===== src/rtl/scope_capture_ctrl.sv =====
// Capture sequencer: decimates the ADC sample stream, detects an edge (or forced)
// trigger and writes a pre/post-trigger record of DEPTH samples into a circular RAM.
module scope_capture_ctrl #(
  parameter int DATA_W = 14,
  parameter int ADDR_W = 10,
  parameter int DEC_W  = 16
) (
  input  logic              clk,
  input  logic              rst,
  input  logic              sample_valid,
  input  logic [DATA_W-1:0] sample,
  input  logic              arm,
  input  logic              force_trig,
  input  logic [DATA_W-1:0] trig_level,
  input  logic              trig_rising,
  input  logic [ADDR_W-1:0] pretrig,
  input  logic [DEC_W-1:0]  decim,
  output logic              wr_en,
  output logic [ADDR_W-1:0] wr_addr,
  output logic [DATA_W-1:0] wr_data,
  output logic [ADDR_W-1:0] trig_addr,
  output logic [ADDR_W-1:0] start_addr,
  output logic              busy,
  output logic              done,
  output logic [1:0]        state
);

  // NOTE: the encoding is {done, busy, state[1:0]}, so the status outputs are
  // plain register bits and need no decode logic behind them.
  typedef enum logic [3:0] {
    S_IDLE = 4'b0000,
    S_PRE  = 4'b0101,
    S_WAIT = 4'b0110,
    S_POST = 4'b0111,
    S_DONE = 4'b1000
  } fsm_t;

  fsm_t              fsm;
  logic [DEC_W-1:0]  dec_cnt;
  logic [DEC_W-1:0]  decim_l;
  logic [ADDR_W-1:0] pretrig_l;
  logic [ADDR_W-1:0] ptr;
  logic [ADDR_W-1:0] pre_cnt;
  logic [ADDR_W-1:0] post_cnt;
  logic [DATA_W-1:0] prev;
  logic              prev_valid;
  logic              force_pending;

  logic accepted;
  logic rise_hit;
  logic fall_hit;
  logic edge_hit;
  logic is_trig;

  assign done  = fsm[3];
  assign busy  = fsm[2];
  assign state = fsm[1:0];

  assign accepted = sample_valid && (dec_cnt == '0);
  assign rise_hit = ($signed(prev) <  $signed(trig_level)) &&
                    ($signed(sample) >= $signed(trig_level));
  assign fall_hit = ($signed(prev) >  $signed(trig_level)) &&
                    ($signed(sample) <= $signed(trig_level));
  assign edge_hit = prev_valid && (trig_rising ? rise_hit : fall_hit);
  // A force pulse arriving together with the sample counts as already pending.
  assign is_trig  = accepted && (force_pending || force_trig || edge_hit);

  // NOTE: all state below uses non-blocking assignments so every branch sees
  // the values from before this edge, regardless of statement order.
  always_ff @(posedge clk) begin
    if (rst) begin
      fsm           <= S_IDLE;
      dec_cnt       <= '0;
      decim_l       <= '0;
      pretrig_l     <= '0;
      ptr           <= '0;
      pre_cnt       <= '0;
      post_cnt      <= '0;
      prev          <= '0;
      prev_valid    <= 1'b0;
      force_pending <= 1'b0;
      wr_en         <= 1'b0;
      wr_addr       <= '0;
      wr_data       <= '0;
      trig_addr     <= '0;
      start_addr    <= '0;
    end else begin
      wr_en <= 1'b0;
      if (arm) begin
        fsm           <= S_PRE;
        pretrig_l     <= pretrig;
        decim_l       <= decim;
        dec_cnt       <= '0;
        ptr           <= '0;
        pre_cnt       <= '0;
        post_cnt      <= '0;
        prev_valid    <= 1'b0;
        force_pending <= 1'b0;
      end else begin
        if (sample_valid) begin
          dec_cnt <= accepted ? decim_l : dec_cnt - 1'b1;
        end
        if (accepted) begin
          prev       <= sample;
          prev_valid <= 1'b1;
        end
        if (accepted && (fsm inside {S_PRE, S_WAIT, S_POST})) begin
          wr_en   <= 1'b1;
          wr_addr <= ptr;
          wr_data <= sample;
          ptr     <= ptr + 1'b1;
        end

        unique case (fsm)
          S_PRE: begin
            if (force_trig) force_pending <= 1'b1;
            if (accepted) pre_cnt <= pre_cnt + 1'b1;
            // pretrig == 0 leaves PRE after a single cycle.
            if ((pre_cnt == pretrig_l) ||
                (accepted && (pre_cnt + 1'b1 == pretrig_l))) begin
              fsm <= S_WAIT;
            end
          end
          S_WAIT: begin
            if (is_trig) begin
              force_pending <= 1'b0;
              trig_addr     <= ptr;
              start_addr    <= ptr - pretrig_l;
              post_cnt      <= ~pretrig_l;
              fsm           <= (pretrig_l == '1) ? S_DONE : S_POST;
            end else if (force_trig) begin
              force_pending <= 1'b1;
            end
          end
          S_POST: begin
            if (accepted) begin
              post_cnt <= post_cnt - 1'b1;
              if (post_cnt == 1) fsm <= S_DONE;
            end
          end
          default: ;
        endcase
      end
    end
  end

endmodule


===== config.mk =====
export PLATFORM = asap7
export DESIGN_NAME = scope_capture_ctrl
export DESIGN_NICKNAME = d
export VERILOG_FILES = /design/src/rtl/scope_capture_ctrl.sv
export SDC_FILE = /design/constraint.sdc
export NUM_CORES = 1
export LEC_CHECK = 0
export ABC_AREA = 1
export BUFFER_PORTS_ARGS = -buffer_cell BUFx2_ASAP7_75t_R
export CORE_MARGIN = 1
export CORE_UTILIZATION = 45
export CORNER = BC
export DETAILED_ROUTE_END_ITERATION = 10
export PLACE_DENSITY = 0.65
export SETUP_SLACK_MARGIN = 50.0
export SLEW_MARGIN = 20
export SYNTH_ARGS = -nofsm -noshare
export SYNTH_HDL_FRONTEND = slang
export SYNTH_SLANG_ARGS = --single-unit
export TNS_END_PERCENT = 20

===== constraint.sdc =====
# times in ps, capacitances in fF
create_clock -name clk -period 315 [get_ports clk]
set_input_delay 15.75 -clock clk [delete_from_list [all_inputs] [get_ports clk]]
set_output_delay 15.75 -clock clk [all_outputs]
set_load 5 [all_outputs]

# --- After elaboration in Yosys (flattened, before gate mapping) ---
# Cells that the tools add are included.
totals:
  regBits: 137
  latchBits: 0
  ram_bits: 0
  romBits: 0
  inputBits: 60
  wordCells: 81
  n_memories: 0
op_classes:
  addsub: 5
  multipliers: 0
  div_mod_pow: 0
  magnitude_cmp: 4
  eq_ne: 15
  shifts: 0
  muxes: 16
  bitwise: 2
  n_reduce_logical: 23
ops:
  columns: ["operator", "count"]
  rows:
  - ["10-bit by 1-bit adder with 10-bit output, second input constant", 2]
  - ["10-bit == test", 2]
  - ["10-bit 2-to-1 mux", 2]
  - ["4-bit 2-to-1 mux", 5]
  - ["10-bit one-hot mux with 2 select lines", 1]
  - ["16-bit zero test", 1]
  - ["16-bit 2-to-1 mux", 1]
  - ["16-bit by 1-bit subtractor with 16-bit output, second input constant", 1]
  - ["14-bit >= comparator", 1]
  - ["14-bit > comparator", 1]
  - ["14-bit <= comparator", 1]
  - ["14-bit < comparator", 1]
  - ["4-bit by 3-bit == test with 1-bit output, second input constant", 3]
  - ["4-bit one-hot mux with 3 select lines", 1]
  - ["10-bit by 1-bit == test with 1-bit output, second input constant", 1]
  - ["10-bit == test, second input constant", 1]
  - ["10-bit NOT", 1]
  - ["5-bit AND reduction", 2]
  - ["10-bit by 1-bit subtractor with 10-bit output, second input constant", 1]
  - ["10-bit subtractor", 1]
  - ["1-bit logical AND", 7]
  - ["3-bit by 2-bit != test with 1-bit output, second input constant", 2]
  - ["3-bit != test, second input constant", 2]
  - ["2-bit AND reduction", 3]
  - ["other kinds (12)", 21]

# --- Depth between registers and ports, before layout ---
logic_depth:
  depth_word: 9
  depth_mapped: 17
  depth_no_buf: 17

# --- Worst setup path after synthesis ---
# No wires, ideal clock.
synth_path:
  path_type: "reg2reg"
  start: "register ptr[0]"
  end: "register start_addr[9]"
  setup_ps: 15.1
  t_arrival_ps: 313.1
  slack_ps: -13.1
  stages_incl_launch_ff: 18
  n_path_buf: 0
  period_less_slack_ps: 328.1
  path_cell_list: "DFFHQNx1 INVx1 NOR2x1 FAx1 INVx1 FAx1 INVx1 FAx1 INVx1 FAx1 INVx1 AOI22x1 AO21x1 AO21x1 OA21x2 XOR2x2 AND3x1 OA21x2"
synth_via:
  elab_chain_cells: 1
synth_rtl:
  columns: ["item", "line_no", "text"]
  rows:
  - ["from (decl)", "42", "logic [ADDR_W-1:0] ptr;"]
  - ["from (signal assigned)", "111", "ptr <= ptr + 1'b1;"]
  - ["10-bit subtractor", "128", "start_addr <= ptr - pretrig_l;"]
  - ["to (signal assigned)", "128", null]
  - ["to (decl)", "22", "output logic [ADDR_W-1:0] start_addr,"]
# Every way passes these cells.
# A chain may end at the register's enable or synchronous reset.

# --- Worst setup path after layout ---
# Ends and elaborated chain as after synthesis.

==> results.toml <==
[timing]
worst_clock_skew_ps = 4.12
hold_viol_final = 0
rsz0062_at_grt = "true"
worst_pin_slew_ps = 108
fmax_mhz = 3190
maxSlewViolCount = 0
whs_ps = 3.49
setup_viol = 0
period_needed_ps = 314
finalCritPeriodShare = 0.995
fin_ws_ps = 1.44
relSlewSlack = 0.662

[yosys]
postSynthCellCount = 998
syn_area_um2 = 122
async_flop_share = 0
synthTopCellsByCount = "158 x INVx1, 137 x DFFHQNx1, 123 x OA21x2"
yosys_most_used_dff = "DFFHQNx1"
synth_cell_types = 40
syn_avg_cell_area_um2 = 0.122
synth.most_common_cell = "INVx1"
yosysWarnings = 1
yosysTopAreaCellShare = 0.328
yosys.area.top_type = "DFFHQNx1"
yosysSeqAreaShare = 0.328
synth_fp_nets = 1063
synthTopCellsByArea = "DFFHQNx1 33%, OA21x2 10%, INVx1 5.7%"
ys_ff_latch = 137

[die]
die_area_um2 = 341
coreArea_um2 = 266
die_w_um = 18.5
start_util = 0.459
num_rows = 60
dieHeight_um = 18.5
top_level_ports = 109

[clock_network]
root_buffer = "BUFx4"
clk_pin_slew_ps = 12
htree_levels = 4
cts_tree = "built"
clock_latency_ps = 62
clk_path_buf_depth = 2
cts.sink_count = 137
cts_buffers = 17

[drt]
vias = 9128
avgViaCountPerCell = 6.47
wire_per_inst_um = 1.80
ant_nets = 0
wl_um = 2550
dr.pass1.iters = 3
drt_iter0_drc = 143
post-route-drc-count = 0

[global_route]
grt.overflow.total = 0
grt_pass1_wl_um = 4070
grtUsageTotal = 0.0911
grt_max_degree = 38
grt_pass1_vias = 8505

[final_layout]
layout.nets = 1344
fillerInstances = 1438
fin_util = 0.570
antenna_cells = 0
finalInstanceArea_um2 = 152
layout-drive-gt1-share = 0.521
areaGrowthSynthToFinish_pct = 24.4

[worst_setup_path]
critPathTopFamily = "compound AO/OA/AOI/OAI gates"
critPathBufInv = 5
start_kind = "register"
cp_max_fo = 2
path_cells = "INVx2, NOR2x2, FAx1, INVx1, FAx1, INVx1, FAx1, INVx1, FAx1, INVx1, AOI22x1, AO21x1, AO21x1, OA21x2, XOR2x2, AND3x1, OA21x2"
worstPathArrival_ps = 366
critPathCaptureType = "register"
critical-path-slowest-cell = "DFFHQNx1"
crit_type = "reg2reg"
critPathMaxStageDelay_ps = 40
crit_required_ps = 368

[placed_design]
io_buffers = 108
hpwlAfterDp_um = 1780
dp_slack_ps = -4.23
place_area_um2 = 132
gp_congestion = 0.560

[flow_run]
maxCapViolations = 0

[worst_hold_path]
hold_path_class = "in2reg"

[power_and_ir_drop]
irDropWorstVdd_mv = 4.40
p_leak_uw = 0.105
finalPower_uw = 1860
powerDensity_nw_per_um2 = 12300

[run_status]
outcome = "finished, final reports clean"
==> state kept, by name, indices dropped and copies added (netlist names) <==
name,cells
post_cnt,10
force_pending,1
fsm,4
pre_cnt,10
prev,14
start_addr,10
wr_addr,10
decim_l,16
trig_addr,10
wr_data,14
ptr,10
prev_valid,1
dec_cnt,16
wr_en,1
pretrig_l,10
==> where the power goes <==
part	leakage, µW	total (µW)	switching [µW]	internal (µW)
Combinational	0.0779	448	211	236
Clock	0.00484	701	282	418
Sequential	0.0226	716	21.4	694
==> stage by stage <==
stage	std cells	setup TNS, ps
6_report	1411	0
3_5_place_dp	1210	-4.88
2_1_floorplan	998	-11.6
4_1_cts	1388	0
3_3_place_gp	1210	0
5_1_grt	1411	-22.5
==> cells by family after synthesis <==
| logic type | Yosys count | synth area share |
|---|---|---|
| AOI/OAI and AO/OA | 290 | 0.253 |
| xor gates and xnor gates | 63 | 0.0829 |
| and+or+nand+nor | 284 | 0.229 |
| DFF | 137 | 0.328 |
| adders and majority gates | 10 | 0.0137 |
| buffers and inverters | 214 | 0.0939 |
==> path summary, 6_finish.rpt <==
path              depth (start not counted)                start  slack (ps)                          to
setup / recovery                         17  ptr[0]$_SDFFE_PP0P_           1  start_addr[9]$_SDFFE_PP0P_
hold / removal                            4            sample[7]           3     wr_data[7]$_SDFFE_PP0P_
setup reg to reg                         17  ptr[0]$_SDFFE_PP0P_           1  start_addr[9]$_SDFFE_PP0P_
hold reg to reg                           1  fsm[3]$_SDFFE_PP0P_          43         fsm[3]$_SDFFE_PP0P_
==> layer usage <==
metal  up-vias  global-route usage  wire [µm]
M7           -                   0          0
M6           0                   0          0
M5           0              0.0274         77
M4          75              0.0229        181
M3         377               0.184       1250
M2        4911               0.211       1040
M1        3765                   -          -
==> cell usage in the layout (no fill, tap or decap), types with 6 or more instances in the layout <==
| master | instances |
|---|---|
| DFFHQNx1 | 133 |
| OAI21x1 | 31 |
| BUFx2 | 244 |
| INVx3 | 7 |
| AND3x4 | 6 |
| AOI21x1 | 37 |
| INVx1 | 155 |
| AND2x4 | 11 |
| AND3x1 | 30 |
| NOR2x2 | 18 |
| OA211x2 | 27 |
| NAND2x1 | 64 |
| AND2x2 | 48 |
| INVx2 | 11 |
| NOR2x1 | 70 |
| AO22x1 | 7 |
| OA21x2 | 123 |
| XNOR2x2 | 22 |
| BUFx3 | 55 |
| BUFx10 | 16 |
| AO21x1 | 56 |
| XOR2x2 | 41 |
| NAND2x2 | 13 |
==> layout make-up <==
cell class | instances | area (µm²) | share of cell area
multi-input combinational | 650 | 71.8 | 0.474
timing repair buffer | 304 | 23.4 | 0.154
clock inverter | 8 | 0.685 | 0.00452
clock buffer | 23 | 4.58 | 0.0302
tap | 120 | 3.50 | 0.0231
sequential | 137 | 40.0 | 0.264
inverter | 169 | 7.67 | 0.0506
==> worst reg2reg max path, delay by kind of cell (launching register included) <==
family                   cells  stage delay, ps
AO/OA/AOI/OAI                5              75
XOR/XNOR                     1              23
adder cells (fa/ha/maj)      4              71
buffers and inverters        5              68
flip-flops                   1              40
AND/OR/NAND/NOR              2              27
==> timing repair <==
action,4_1_cts,5_1_grt
hold buffers,132,2
resized for setup,7,25
cloned,3,1
setup endpoints to repair,70,66
setup buffers,12,20
pin swaps,8,33
hold endpoints to repair,60,2
No activity file was read; power rests on OpenSTA's default activity.
